File: src/rtl/output_gain_stage.sv
// ---------------------------------------------------------------------------
// output_gain_stage
//   Post-filter output gain stage that sits between the highpass filter and
//   the codec transmit interface. Each accepted sample is multiplied by a
//   smoothed gain, scaled down by 2**FRAC, saturated to W bits, and driven
//   out with a one-cycle out_valid strobe. The gain word ramps toward
//   gain_target by at most STEP per accepted sample, which avoids zipper
//   noise. A sticky clip flag records saturation.
//
//   Optional build macro: OUTGAIN_PEAK_EN
//     defined   - peak-hold meter with HOLD-sample hold and 1/16 decay
//     undefined - peak is tied to zero; no hold counter or meter logic
//
//   state | meaning
//   ------+-----------------------------------------------------------
//   IDLE  | waiting for sample_en; latches operands and steps cur_gain
//   MULT  | registers the full-width signed product
//   SAT   | scales, saturates, drives gainOut/out_valid, updates meter
// ---------------------------------------------------------------------------
module output_gain_stage #(
    parameter int W    = 16,
    parameter int GW   = 8,
    parameter int FRAC = 6,
    parameter int STEP = 1,
    parameter int HOLD = 4800
) (
    input  logic                 clk_144,
    input  logic                 reset,
    input  logic                 sample_en,
    input  logic signed [W-1:0]  gainIn,
    input  logic [GW-1:0]        gain_target,
    input  logic                 clip_clr,
    output logic signed [W-1:0]  gainOut,
    output logic                 out_valid,
    output logic                 clip,
    output logic [W-2:0]         peak,
    output logic [GW-1:0]        cur_gain
);

    typedef enum logic [1:0] {
        IDLE = 2'd0,
        MULT = 2'd1,
        SAT  = 2'd2
    } state_t;

    localparam int PW = W + GW + 1;

    localparam logic [GW-1:0]        STEP_G  = GW'(STEP);
    localparam logic signed [PW-1:0] SAT_MAX = {{(GW + 2){1'b0}}, {(W - 1){1'b1}}};
    localparam logic signed [PW-1:0] SAT_MIN = {{(GW + 2){1'b1}}, {(W - 1){1'b0}}};
    localparam logic signed [W-1:0]  OUT_MAX = {1'b0, {(W - 1){1'b1}}};
    localparam logic signed [W-1:0]  OUT_MIN = {1'b1, {(W - 1){1'b0}}};

    state_t                state;
    logic signed [W-1:0]   sample_op;
    logic [GW-1:0]         gain_op;
    logic signed [PW-1:0]  product;

    logic [GW-1:0]         gain_diff;
    logic [GW-1:0]         gain_delta;
    logic [GW-1:0]         gain_next;

    logic signed [PW-1:0]  sample_ext;
    logic signed [PW-1:0]  gain_ext;
    logic signed [PW-1:0]  mult_full;
    logic signed [PW-1:0]  scaled;
    logic signed [W-1:0]   sat_val;
    logic                  sat_hit;

    // Next ramp value: move toward the target by at most STEP, never overshoot
    always_comb begin
        gain_diff  = '0;
        gain_delta = '0;
        gain_next  = cur_gain;
        if (gain_target > cur_gain) begin
            gain_diff  = gain_target - cur_gain;
            gain_delta = (gain_diff < STEP_G) ? gain_diff : STEP_G;
            gain_next  = cur_gain + gain_delta;
        end else if (gain_target < cur_gain) begin
            gain_diff  = cur_gain - gain_target;
            gain_delta = (gain_diff < STEP_G) ? gain_diff : STEP_G;
            gain_next  = cur_gain - gain_delta;
        end
    end

    // Signed sample times zero-extended (always positive) gain, full precision
    always_comb begin
        sample_ext = {{(GW + 1){sample_op[W-1]}}, sample_op};
        gain_ext   = {{(W + 1){1'b0}}, gain_op};
        mult_full  = sample_ext * gain_ext;
    end

    // Floor scaling by the arithmetic shift, then clamp to the W-bit range
    always_comb begin
        scaled  = product >>> FRAC;
        sat_hit = 1'b0;
        sat_val = scaled[W-1:0];
        if (scaled > SAT_MAX) begin
            sat_hit = 1'b1;
            sat_val = OUT_MAX;
        end else if (scaled < SAT_MIN) begin
            sat_hit = 1'b1;
            sat_val = OUT_MIN;
        end
    end

    // Main sequencing FSM with registered datapath and outputs
    always_ff @(posedge clk_144) begin
        if (reset) begin
            state     <= IDLE;
            sample_op <= '0;
            gain_op   <= '0;
            product   <= '0;
            cur_gain  <= '0;
            gainOut   <= '0;
            out_valid <= 1'b0;
            clip      <= 1'b0;
        end else begin
            out_valid <= 1'b0;
            // A saturation in SAT below overrides this clear in the same cycle
            if (clip_clr) begin
                clip <= 1'b0;
            end
            case (state)
                IDLE: begin
                    if (sample_en) begin
                        sample_op <= gainIn;
                        gain_op   <= cur_gain;
                        cur_gain  <= gain_next;
                        state     <= MULT;
                    end
                end
                MULT: begin
                    product <= mult_full;
                    state   <= SAT;
                end
                SAT: begin
                    gainOut   <= sat_val;
                    out_valid <= 1'b1;
                    if (sat_hit) begin
                        clip <= 1'b1;
                    end
                    state <= IDLE;
                end
                default: begin
                    state <= IDLE;
                end
            endcase
        end
    end

`ifdef OUTGAIN_PEAK_EN
    localparam int              HW        = $clog2(HOLD + 1);
    localparam logic [HW-1:0]   HOLD_LOAD = HW'(HOLD);
    localparam logic [HW-1:0]   HOLD_ONE  = HW'(1);
    localparam logic [W-2:0]    MAG_ONE   = {{(W - 2){1'b0}}, 1'b1};

    logic [HW-1:0] hold_cnt;
    logic [W-2:0]  sat_mag;

    // Magnitude of the value being output; the most negative code reads as full scale
    always_comb begin
        if (!sat_val[W-1]) begin
            sat_mag = sat_val[W-2:0];
        end else if (sat_val == OUT_MIN) begin
            sat_mag = '1;
        end else begin
            sat_mag = (~sat_val[W-2:0]) + MAG_ONE;
        end
    end

    // Peak meter: capture new highs, hold for HOLD samples, then decay by 1/16 per sample
    always_ff @(posedge clk_144) begin
        if (reset) begin
            peak     <= '0;
            hold_cnt <= '0;
        end else if (state == SAT) begin
            if (sat_mag >= peak) begin
                peak     <= sat_mag;
                hold_cnt <= HOLD_LOAD;
            end else if (hold_cnt != '0) begin
                hold_cnt <= hold_cnt - HOLD_ONE;
            end else begin
                peak <= peak - (peak >> 4);
            end
        end
    end
`else
    // Meter disabled: report silence
    assign peak = '0;
`endif

endmodule

File: config.mk
export PLATFORM = asap7
export DESIGN_NAME = output_gain_stage
export DESIGN_NICKNAME = d
export VERILOG_FILES = /design/src/rtl/output_gain_stage.sv
export SDC_FILE = /design/constraint.sdc
export NUM_CORES = 1
export LEC_CHECK = 0
export ABC_AREA = 1
export BUFFER_PORTS_ARGS = -buffer_cell BUFx4_ASAP7_75t_R
export CAP_MARGIN = 20
export CORE_MARGIN = 0.5
export CORE_UTILIZATION = 50
export CORNER = BC
export CTS_CLUSTER_DIAMETER = 15
export DETAILED_ROUTE_END_ITERATION = 10
export PLACE_DENSITY_LB_ADDON = 0.2
export SYNTH_ARGS = -nofsm -noshare
export SYNTH_HDL_FRONTEND = slang
export SYNTH_SLANG_ARGS = --single-unit
export TNS_END_PERCENT = 30
File: constraint.sdc
# times in ps, capacitances in fF
create_clock -name clk_144 -period 619 [get_ports clk_144]
set_clock_uncertainty 5 [all_clocks]
set_input_delay 30.95 -clock clk_144 [delete_from_list [all_inputs] [get_ports clk_144]]
set_output_delay 30.95 -clock clk_144 [all_outputs]
set_load 5 [all_outputs]
* Yosys cells after proc, flatten, opt, wreduce, memory -nomap -nowiden
Cells that the tools add are included.
Word-level totals: register bits after elaboration 77, logic and storage cells 40, input bits 28, output and inout bits 41
Cells by class: eq/ne operators 3, magnitude comparators 6, reduce and logical (&&, ||, !) cells 4, mux-type cells 14, $mul 1, $add $sub $neg 4
Operators by type and width (count):
- 16-bit 2-to-1 mux | 2
- 8-bit 2-to-1 mux | 4
- 16-bit by 9-bit multiplier with 25-bit output | 1
- 8-bit subtractor | 3
- 19-bit by 16-bit greater-than comparator with 1-bit output, second input constant | 1
- 19-bit by 16-bit < comparator with 1-bit output, second input constant | 1
- 8-bit by 1-bit < comparator with 1-bit output, second input constant | 2
- 8-bit adder | 1
- 8-bit greater-than comparator | 1
- 8-bit < comparator | 1
- 1-bit 2-to-1 mux | 6
- 2-bit one-hot mux with 2 select lines | 1
- 3-bit AND reduction | 1
- 2-bit by 1-bit equality test with 1-bit output, second input constant | 1
- 2-bit equality test, second input constant | 1
- 2-bit zero test | 1
- 2-bit 2-to-1 mux | 1
- 2-bit != test, second input constant | 1
- 2-bit AND reduction | 1
- 2-bit nonzero test | 1

* Depth between registers and ports, before layout
Gate-level depths: netlist (run 1).
depth after elaboration 6, depth in mapped cells 21, mapped depth without buffers 19

* Worst setup path before layout (run 1)
OpenSTA, ideal clock, no wires.
path type register -> register, from register sample_op[15], to register product[22], path slack 127.3 ps, arrival time 471.3 ps, path buffers 1, clock period less this slack 491.7 ps, library setup time 15.4 ps, stages on the path, launching flop included 18, required time 598.6 ps, path through DFFHQNx1 BUFx6f NOR2x1 XOR2x2 AO22x1 FAx1 INVx1 FAx1 INVx1 FAx1 XOR2x2 AND2x2 AND2x2 AO221x1 INVx1 OAI21x1 OR2x2 AOI21x1
On the way: longest elaborated chain between the ends 1
Ends and longest elaborated chain:
- start: declaration | line 55 | logic signed [W-1:0] sample_op;
- start signal: assignment | line 127 | sample_op <= gainIn;
- 16-bit by 9-bit multiplier with 25-bit output | line 90 | mult_full = sample_ext * gain_ext;
- end signal: assignment | line 134 | product <= mult_full;
- end: declaration | line 57 | logic signed [PW-1:0] product;
No other way between the ends. A chain may end at the register's enable or synchronous reset.

* Final worst setup path (run 1)
from register gain_op[3], to register product[22]
On the way: longest elaborated chain between the ends 1
Ends and longest elaborated chain:
- start: declaration | line 56 | logic [GW-1:0] gain_op;
- start signal: assignment | line 128 | gain_op <= cur_gain;
- 16-bit by 9-bit multiplier with 25-bit output | line 90
No other way between the ends.

==> key figures, run 1 <==
Placement
  – Hpwl dp: around 1.6 mm
  – Port Buffers: between 50 and 60
  – Placement Cell Area: about 120 um^2
  – Placed Cells incl. Taps: approximately 1200
  – Placer Congestion: between 0.5 and 0.6
  – DP Worst Slack: about 110 ps

Clock network
  – CTS clk-pin slew, worst paths: roughly 16 ps
  – Post_cts resized: 0
  – Clk root buf: BUFx4
  – Cts bufs inserted: 9
  – Clock Latency Late Sink: 47 ps
  – H-Tree Depth: 3
  – Clock Path Buffers: 2
  – Clk sinks: between 70 and 80
  – CTS tree: built

Route
  – Initial DRC count: ~160
  – Antenna Nets Post-Route: 0
  – Via count: 7412
  – DR vias/cell: a little over 6
  – DRC: 0
  – M3 WL: 921 um
  – TritonRoute pass-1 iters: 4
  – M2 WL: 787 um
  – Drt total wl: around 1.9 mm
  – M4 WL: 115 um
  – WL per Instance: between 1.5 and 2 um
  – Top Layer Used: M5

Outcome
  – Status: complete, no violations

Finish
  – Sequential Area: just over 20 um^2
  – Net count, final: 1200
  – Share of post-route cells with drive strength above 1: roughly 28%
  – Most frequent cells in the layout: 219 x INVx1, 152 x NOR2x1, 90 x FAx1
  – Final non-filler cell total: between 1000 and 1500
  – Area grow syn2layout: 6.33%
  – Multi-input gate area: 82.0 um^2
  – Commonest non-fill, non-tap cell in the layout: INVx1
  – Post-Layout Inst Area: 126 um^2
  – Diode count: 0
  – Filler instances: around 1300

Floorplan
  – I/O pins: about 70
  – Initial Util: between 50% and 60%
  – Die height: about 16 um
  – Die X-Extent: roughly 16 um
  – Core area: 232 um^2
  – Site row count: 56
  – Die area: about 270 um^2

Synthesis
  – Number of warnings reported in the yosys synthesis log: 1
  – Dominant cell type by area after synthesis: DFFHQNx1
  – Synth unique cells: 36
  – Seq/Total Area, Yosys: 17.5%
  – Average size of a mapped cell: roughly 0.11 um^2
  – Mapped Cells: roughly 1100
  – Synth Register Bits: 71
  – Top cells by area, synth: DFFHQNx1 17%, FAx1 16%, NOR2x1 11%, XOR2x2 9.9%, INVx1 8.1%
  – Cell Area, Synth: 118 um^2
  – Yosys top cell area share: between 10% and 20%

STA
  – Worst rel slew slack: between 30 and 40%
  – Final setup margin: between 100 and 150 ps
  – Final setup fails: 0
  – Hold Violations, Final: 0
  – Tcrit/Tclk final: 81.7%
  – Setup_tns: 0 ps
  – RSZ-0062 raised after global routing: false
  – Min Clock Period, post-route: 505 ps
  – Worst-margin pin slew: roughly 220 ps
  – Final slew viol count: 0
  – F_max: around 2000 MHz

Pwr
  – Clock power share: a little under a quarter
  – NetSw: 252 uW
  – Sequential power share: 32.2%
  – Cell Pwr Density: around 5400 nW/um^2
  – Leakage: ~0.085 uW
  – Net Sw Frac: 37.0%
  – P_int: 429 uW
  – Logic pwr share: between 40 and 50%
  – Worst VDD drop: ~1800 uV

Hold path
  – Hold Crit Depth: 2
  – WHS Endpoint: sample_op[6]
  – Worst hold path class: input port to register
  – Min-delay src: gainIn[6]

Global routing
  – Largest net degree at the start of global routing: 43
  – GRT Total Usage: a little under a tenth
  – Vias in the first global route: 7082
  – Grt total ovfl: 0
  – First-pass GRT wire length: 3.21 mm

Worst setup path
  – Startpoint Class: register
  – Reg2reg end: product[22]
  – CP bufs+invs: 4
  – R2r startpoint: gain_op[3]
  – Crit. End Element: register
  – R2R Setup Slk: about 110 ps
  – CP Max Fanout: 16
  – Slowest cell on crit path: DFFHQNx1
  – Worst path cell trace: INVx1 > NAND2x1 > FAx1 > FAx1 > INVx1 > FAx1 > INVx1 > FAx1 > XOR2x2 > AO21x1 > AO21x1 > AO221x1 > INVx1 > OAI21x1 > OR2x2 > AOI21x1
  – Arrival time at the worst endpoint: roughly 540 ps
  – Worst Setup Path Type: register to register
  – Reg2Reg Depth: 16
  – Critical path required time: between 600 and 700 ps
  – Worst Setup SP: gain_op[3]
  – Top delay family on crit path: adder cells
  – Crit-path max cell delay: about 90 ps

Flow run
  – # Max-Cap Violations: 0
## worst max-delay path by stage
stage	endpoint	slack [ps]	cells past startpoint
2_1_floorplan	product[22]	127	17
3_5_place_dp	product[22]	112	16
3_3_place_gp	product[22]	118	16
6_report	product[22]	114	16
4_1_cts	product[22]	112	16
5_1_grt	product[22]	92	16
## cell usage after synthesis (all sizes together)
master,count
AOI221,2
TIELO,1
AND2,49
NAND3,3
NOR2,158
OAI21,23
AO32,5
DFFHQN,71
XOR2,77
NOR3,2
NAND2,57
OA211,13
XNOR2,12
OR2,4
OA21,47
OR4,1
AO21,77
AO221,2
INV,226
MAJ,1
AO22,1
AND3,5
FA,90
AOI21,56
BUF,70
## kinds of logic (layout without fill, tap and decap cells)
family / count (synthesis) / after routing / synth area share (%)
buf+inv: 296 / 315 / 13.2
fa+ha+maj: 91 / 91 / 15.6
compound gates: 226 / 226 / 20.0
flops: 71 / 71 / 17.5
other cells: 1 / 15 / 0.0370
xor+xnor: 89 / 89 / 12.1
simple gates: 279 / 279 / 21.5
## per-stage QoR
stage               utilization [%]  hold slack, ps  power [uW]
CTS                            54.2           0.727         686
global route                   54.3           0.163         704
finish                         54.3            3.38         682
floorplan                         -            31.5         509
detailed placement             52.8            40.2         531
global placement               52.8            40.2         530
## state kept, by name, indices dropped and copies added (netlist names)
register,count
clip,1
cur_gain,8
gainOut,16
gain_op,8
out_valid,1
product,19
sample_op,16
state,2
## power by group through the flow
stage                     clock network (uW)  logic (uW)  registers [uW]
after floorplan                            0         306             203
after global placement                     0         304             226
after detailed placement                   0         305             226
after CTS                                158         307             220
after global routing                     163         320             221
final                                    156         306             220
## per-layer routing
layer	GRT usage (%)	up-vias
M2	22.4	4104
M6	0	0
M4	1.64	37
M7	0	-
M3	18.3	277
M1	-	2994
M5	1.45	0
## layout make-up
type	instances	share of cell area, %
clock buffers	15	1.78
inverters	226	7.95
multi-input cells	685	65.1
flip-flops and latches	71	16.4
well taps	112	2.59
tie cells	15	0.521
repair buffers	74	5.58
## what timing repair did
item | 4_1_cts | 5_1_grt
endpoints found under the hold margin | 12 | 3
endpoints found under the setup margin | 0 | 0
hold buffers | 12 | 3
setup buffers | 0 | 0
Power figures use the tool's default switching activity.
==> run 2: changes to the inputs <==
- clock period: 619 -> 500 ps (I/O delays scaled with it)
==> run 2 against run 1 <==
Net effect:
- setup slack worse by 87 ps
- cell count rose by 2.3%
- global-route usage decreased by 0.12 points
- sequential power grew 19%
- count of clock-buffer cells in the layout shrank 4
- combinational power increased by 30%
- register-to-register slack worse by 87 ps
- fmax rose by 6.9%
- first-iteration DRC count increased by 0.63%
- largest power group unchanged
==> key figures, run 2 (synthesized netlist as in run 1, its figures left out) <==
Outcome
  – Status: complete, no violations

Floorplan
  – Die height: about 16 um
  – Core area: about 230 um^2
  – Die X-Extent: ~16 um
  – Site row count: between 50 and 60
  – Die area: between 200 and 300 um^2
  – I/O pins: 69
  – Initial Util: between 50% and 60%

Pwr
  – Leakage: between 0.08 and 0.09 uW
  – Cell Pwr Density: approximately 6300 nW/um^2
  – Total Power: between 700 and 800 uW
  – Worst VDD drop: between 2000 and 2500 uV

Finish
  – Max reg flops: 19
  – Net count, final: roughly 1200
  – Area grow syn2layout: 7.70%
  – Diode count: 0
  – Largest regs: product: 19 flops, gainOut: 16 flops, sample_op: 16 flops
  – Largest Register: product
  – Most frequent cells in the layout: 219 x INVx1, 152 x NOR2x1, 90 x FAx1
  – Post-Layout Inst Area: 127 um^2
  – Share of post-route cells with drive strength above 1: between 20% and 30%
  – Commonest non-fill, non-tap cell in the layout: INVx1

Placement
  – Port Buffers: 53
  – Placer Congestion: between 0.5 and 0.6
  – Hpwl dp: about 1.6 mm
  – Placement Cell Area: between 100 and 150 um^2
  – DP Worst Slack: 25.2 ps

STA
  – Worst-margin pin slew: between 200 and 250 ps
  – Setup_tns: 0 ps
  – Worst rel slew slack: around 31%
  – F_max: 2110 MHz
  – Min Clock Period, post-route: between 400 and 500 ps
  – Final slew viol count: 0
  – Final setup fails: 0
  – Tcrit/Tclk final: between 90 and 100%
  – Hold Violations, Final: 0
  – RSZ-0062 raised after global routing: false
  – Final setup margin: ~27 ps

Worst setup path
  – Arrival time at the worst endpoint: about 510 ps
  – Critical path required time: around 530 ps
  – CP Max Fanout: 14
  – Worst Setup Path Type: register to register
  – Crit. End Element: register
  – Startpoint Class: register
  – Reg2Reg Depth: 17

Route
  – DRC: 0
  – WL per Instance: about 1.5 um
  – Drt total wl: roughly 1.8 mm
  – TritonRoute pass-1 iters: 4
  – Via count: approximately 7500
  – Initial DRC count: 160
  – Antenna Nets Post-Route: 0
  – DR vias/cell: roughly 6

Hold path
  – Hold Crit Depth: 3
  – Worst hold path class: input port to register

Global routing
  – First-pass GRT wire length: 3.18 mm
  – Vias in the first global route: around 7100
  – GRT Total Usage: about 8.9%
  – Grt total ovfl: 0
  – Largest net degree at the start of global routing: 43

Clock network
  – CTS clk-pin slew, worst paths: 19 ps
  – Clock Latency Late Sink: roughly 50 ps
  – Clk root buf: BUFx4
  – Clk sinks: just over 70
  – Post-CTS Setup Inserts: 0
  – Post_cts resized: 0
  – H-Tree Depth: 3
  – Clock Path Buffers: 2
  – Cts bufs inserted: 9
  – Hold_buf cts: 20
  – CTS tree: built

Flow run
  – # Max-Cap Violations: 0
[run 2: layout make-up]
class                      instances  area, um^2
clock buffer                      11        1.11
tap                              112        3.27
clock inverter                     5       0.394
multi-input combinational        685        82.0
inverter                         226        10.0
timing repair buffer             101        9.39
fill                            1311         104
sequential                        71        20.7
tie                               15       0.656
[run 2: layer usage]
metal  wire (um)  track usage [%]  vias to the layer above
M3           933             18.2                      273
M5            19             1.38                        0
M4           111             1.82                       36
M1             -                -                     3046
M2           778             21.9                     4185
M6             0                0                        0
M7             0                0                        -
[run 2: worst paths after layout]
kind | start | endpoint | slack, ps
min reg2reg | product[20] | gainOut[14] | 38
min | gainIn[12] | sample_op[12] | 2
max reg2reg | gain_op[1] | product[22] | 27
max | gain_op[1] | product[22] | 27
[run 2: power by group]
| group | total (uW) | switching [uW] | internal (uW) |
|---|---|---|---|
| registers | 261 | 25.1 | 235 |
| logic | 399 | 213 | 186 |
| clock network | 138 | 81.9 | 56.0 |
[run 2: stage by stage]
| step | hold WS (ps) | std cells | util [%] |
|---|---|---|---|
| finish | 2.34 | 1226 | 55.0 |
| CTS | 0.716 | 1223 | 54.9 |
| global placement | 40.0 | 1187 | 53.6 |
| floorplan | 25.6 | 1067 | - |
| global route | 0.170 | 1226 | 55.0 |
| detailed placement | 40.1 | 1187 | 53.6 |
[run 2: worst max-delay path, stage by stage (launching register included)]
cell      delay [ps]
DFFHQNx1          41
BUFx6f            21
NOR2x1            16
XOR2x2            29
AO22x1            38
FAx1              49
INVx1             29
FAx1              35
INVx1             13
FAx1              49
XOR2x2            35
AND2x2            18
AND2x2            15
AO221x1           20
INVx1              8
OAI21x1           10
OR2x2             18
AOI21x1            8
==> run 3: changes to the inputs <==
- ABC_AREA: 1 -> 0
==> run 3 against run 2 <==
Net effect:
- non-clock buffer count rose by 25
- worst hold slack improved by 4.4 ps
- power fell by 3.9%
- area after synthesis fell by 4.9%
- utilization rose by 1.2 points
- critical path depth rose by 2
- fmax fell by 1.6%
- routed wire length fell by 4.2%
- die area fell by 4.6%
- cell area fell by 2.0%
- clock power rose by 18%
- highest routed layer unchanged
- count of clock-buffer cells in the layout did not move
==> key figures, run 3 <==
Synthesis
  – Top cells by area, synth: DFFHQNx1 18%, FAx1 16%, NOR2x1 9.8%, XNOR2x2 8.0%, INVx1 7.3%
  – Compound-gate portion of the synthesized area: 13.5%
  – Most common cell in the netlist: INVx1
  – Average size of a mapped cell: about 0.12 um^2
  – Seq/Total Area, Yosys: 18.4%
  – Yosys top cell area share: between 15 and 20%
  – Most common flop cell mapped by yosys: DFFHQNx1
  – Synth unique cells: 34
  – Post-synthesis xor/xnor area fraction: between 10 and 15%
  – Simple-Gate Fraction of Synth Area: between 20% and 30%
  – Number of warnings reported in the yosys synthesis log: 1
  – Mapped Cells: approximately 1000
  – Largest family of logic cells by synthesized area: simple AND/OR/NAND/NOR gates
  – Synth top cells by count: 188 x INVx1, 126 x NOR2x1, 90 x FAx1
  – Synth Register Bits: 71
  – Dominant cell type by area after synthesis: DFFHQNx1
  – Async SR Flop Fraction: 0%
  – Post-synthesis adder-cell area fraction: between 10% and 20%
  – Cell Area, Synth: around 110 um^2

Route
  – Initial DRC count: roughly 170
  – M4 WL: roughly 120 um
  – DRC: 0
  – M3 WL: between 800 and 900 um
  – TritonRoute pass-1 iters: 3
  – Antenna Nets Post-Route: 0
  – M2 WL: 755 um
  – DR vias/cell: 6.26
  – Via count: ~7300
  – Drt total wl: ~1.8 mm
  – WL per Instance: approximately 1.5 um

Outcome
  – Status: complete, no violations

Global routing
  – GRT Total Usage: between 8 and 9%
  – Grt total ovfl: 0
  – Vias in the first global route: 6848
  – First-pass GRT wire length: between 3 and 4 mm
  – Largest net degree at the start of global routing: 46

Pwr
  – Leakage: ~0.09 uW
  – Worst VDD drop: 2140 uV
  – Cell Pwr Density: between 6000 and 7000 nW/um^2
  – Total Power: about 770 uW

Finish
  – Net count, final: roughly 1200
  – Most frequent cells in the layout: 188 x INVx1, 126 x NOR2x1, 90 x FAx1
  – Commonest non-fill, non-tap cell in the layout: INVx1
  – Filler instances: about 1200
  – Largest regs: product: 19 flops, gainOut: 16 flops, sample_op: 16 flops
  – Area grow syn2layout: 10.9%
  – Share of post-route cells with drive strength above 1: 37.6%
  – Diode count: 0
  – Max reg flops: 19
  – Largest Register: product
  – Sequential Area: approximately 21 um^2
  – Multi-input gate area: between 70 and 80 um^2
  – Post-Layout Inst Area: between 100 and 150 um^2

Floorplan
  – Core area: 222 um^2
  – Initial Util: approximately half
  – Die area: between 200 and 300 um^2
  – Die X-Extent: around 16 um
  – I/O pins: 69
  – Site row count: 55
  – Die height: 16.0 um

Placement
  – Placer Congestion: between 0.5 and 0.6
  – Port Buffers: 53
  – Hpwl dp: 1.47 mm
  – Placement Cell Area: between 100 and 150 um^2

Clock network
  – CTS tree: built
  – H-Tree Depth: 3
  – Clock Path Buffers: 2
  – CTS clk-pin slew, worst paths: between 15 and 20 ps
  – Clock Latency Late Sink: roughly 48 ps
  – Cts bufs inserted: 9
  – Clk root buf: BUFx4
  – Clk sinks: just over 70

Worst setup path
  – Arrival time at the worst endpoint: between 500 and 600 ps
  – Critical path required time: between 500 and 600 ps
  – CP Max Fanout: 5
  – Worst Setup Path Type: register to register
  – Slowest cell on crit path: FAx1
  – Worst path cell trace: BUFx3 > NOR2x1 > FAx1 > INVx1 > FAx1 > INVx1 > FAx1 > INVx1 > FAx1 > XOR2x2 > NAND2x1 > OA21x2 > MAJx2 > INVx1 > OA31x2 > AO21x1 > AO21x1 > XNOR2x2 > AOI21x1
  – Startpoint Class: register
  – Crit. End Element: register
  – Crit-path max cell delay: around 59 ps

Hold path
  – Worst hold path class: input port to register

STA
  – Hold Violations, Final: 0
  – Final setup fails: 0
  – Worst-margin pin slew: 185 ps
  – Worst rel slew slack: roughly 42%
  – Final slew viol count: 0
  – RSZ-0062 raised after global routing: false
  – F_max: 2080 MHz
  – Min Clock Period, post-route: about 480 ps
  – Tcrit/Tclk final: 96.1%

Flow run
  – # Max-Cap Violations: 0
run 3: cell types whose count changed in the layout (fill, tap and decap cells not counted), sizes merged, moves of 39 or more:
cell / previous run / this run
OR2: 4 / 46
OA211: 13 / 52
XOR2: 77 / 25
AOI21: 56 / 11
XNOR2: 12 / 60
AO21: 77 / 38
run 3: repair_timing:
| action | in CTS | in global routing |
|---|---|---|
| gates resized for setup | 0 | 5 |
| endpoints found under the hold margin | 21 | 0 |
| gates cloned | 0 | 0 |
| setup buffers | 0 | 16 |
| pin swaps | 1 | 11 |
| endpoints found under the setup margin | 1 | 5 |
| hold buffers | 17 | 0 |
run 3: cells by family (layout without fill, tap and decap cells):
group,Yosys count,after routing
AND/OR/NAND/NOR,309,309
adder cells (fa/ha/maj),116,116
buffers and inverters,260,330
AO/OA/AOI/OAI,137,137
other,1,15
flip-flops,71,71
XOR/XNOR,85,85
run 3: layout make-up:
cell class / count / area share [%]
inverter: 188 / 6.58
clock inverter: 5 / 0.374
sequential: 71 / 16.6
timing repair buffer: 126 / 9.48
tie: 15 / 0.525
clock buffer: 11 / 1.11
tap: 110 / 2.57
multi-input combinational: 647 / 62.7
run 3: final timing paths:
kind | startpoint | to | slack, ps | cells past startpoint
max reg2reg | gain_op[1] | product[22] | 19 | 19
max | gain_op[1] | product[22] | 19 | 19
min reg2reg | state[0] | out_valid | 38 | 1
min | gainIn[12] | sample_op[12] | 7 | 3
run 3: worst max-delay path, delay by kind of cell (launching register included):
family | cells | cell delay [ps]
AOI/OAI and AO/OA | 5 | 90
xor gates and xnor gates | 2 | 64
adders and majority gates | 5 | 176
buffers and inverters | 5 | 63
DFF | 1 | 52
and+or+nand+nor | 2 | 19
run 3: stage by stage:
stage	setup WS [ps]	setup TNS, ps	std cells	hold WS, ps	util (%)
finish	19.3	0	1173	6.74	56.2
global route	1.42	0	1173	3.96	56.2
CTS	0.129	0	1157	4.79	55.5
detailed placement	-2.01	-2.01	1124	38.4	54.1
global placement	2.56	0	1124	37.8	54.1
floorplan	2.45	0	993	30.3	-
run 3: per-layer routing:
layer,track usage [%],part of all wire (%)
M5,1.58,1.5
M2,22.1,43
M6,0,0
M7,0,0
M3,17.1,49
M4,2.14,6.7
run 3: report_power, final:
group	total [uW]	switching [uW]	internal [uW]	leakage, uW
clock network	163	86.2	77.0	0.00150
logic	350	179	171	0.0782
registers	253	19.0	234	0.0117
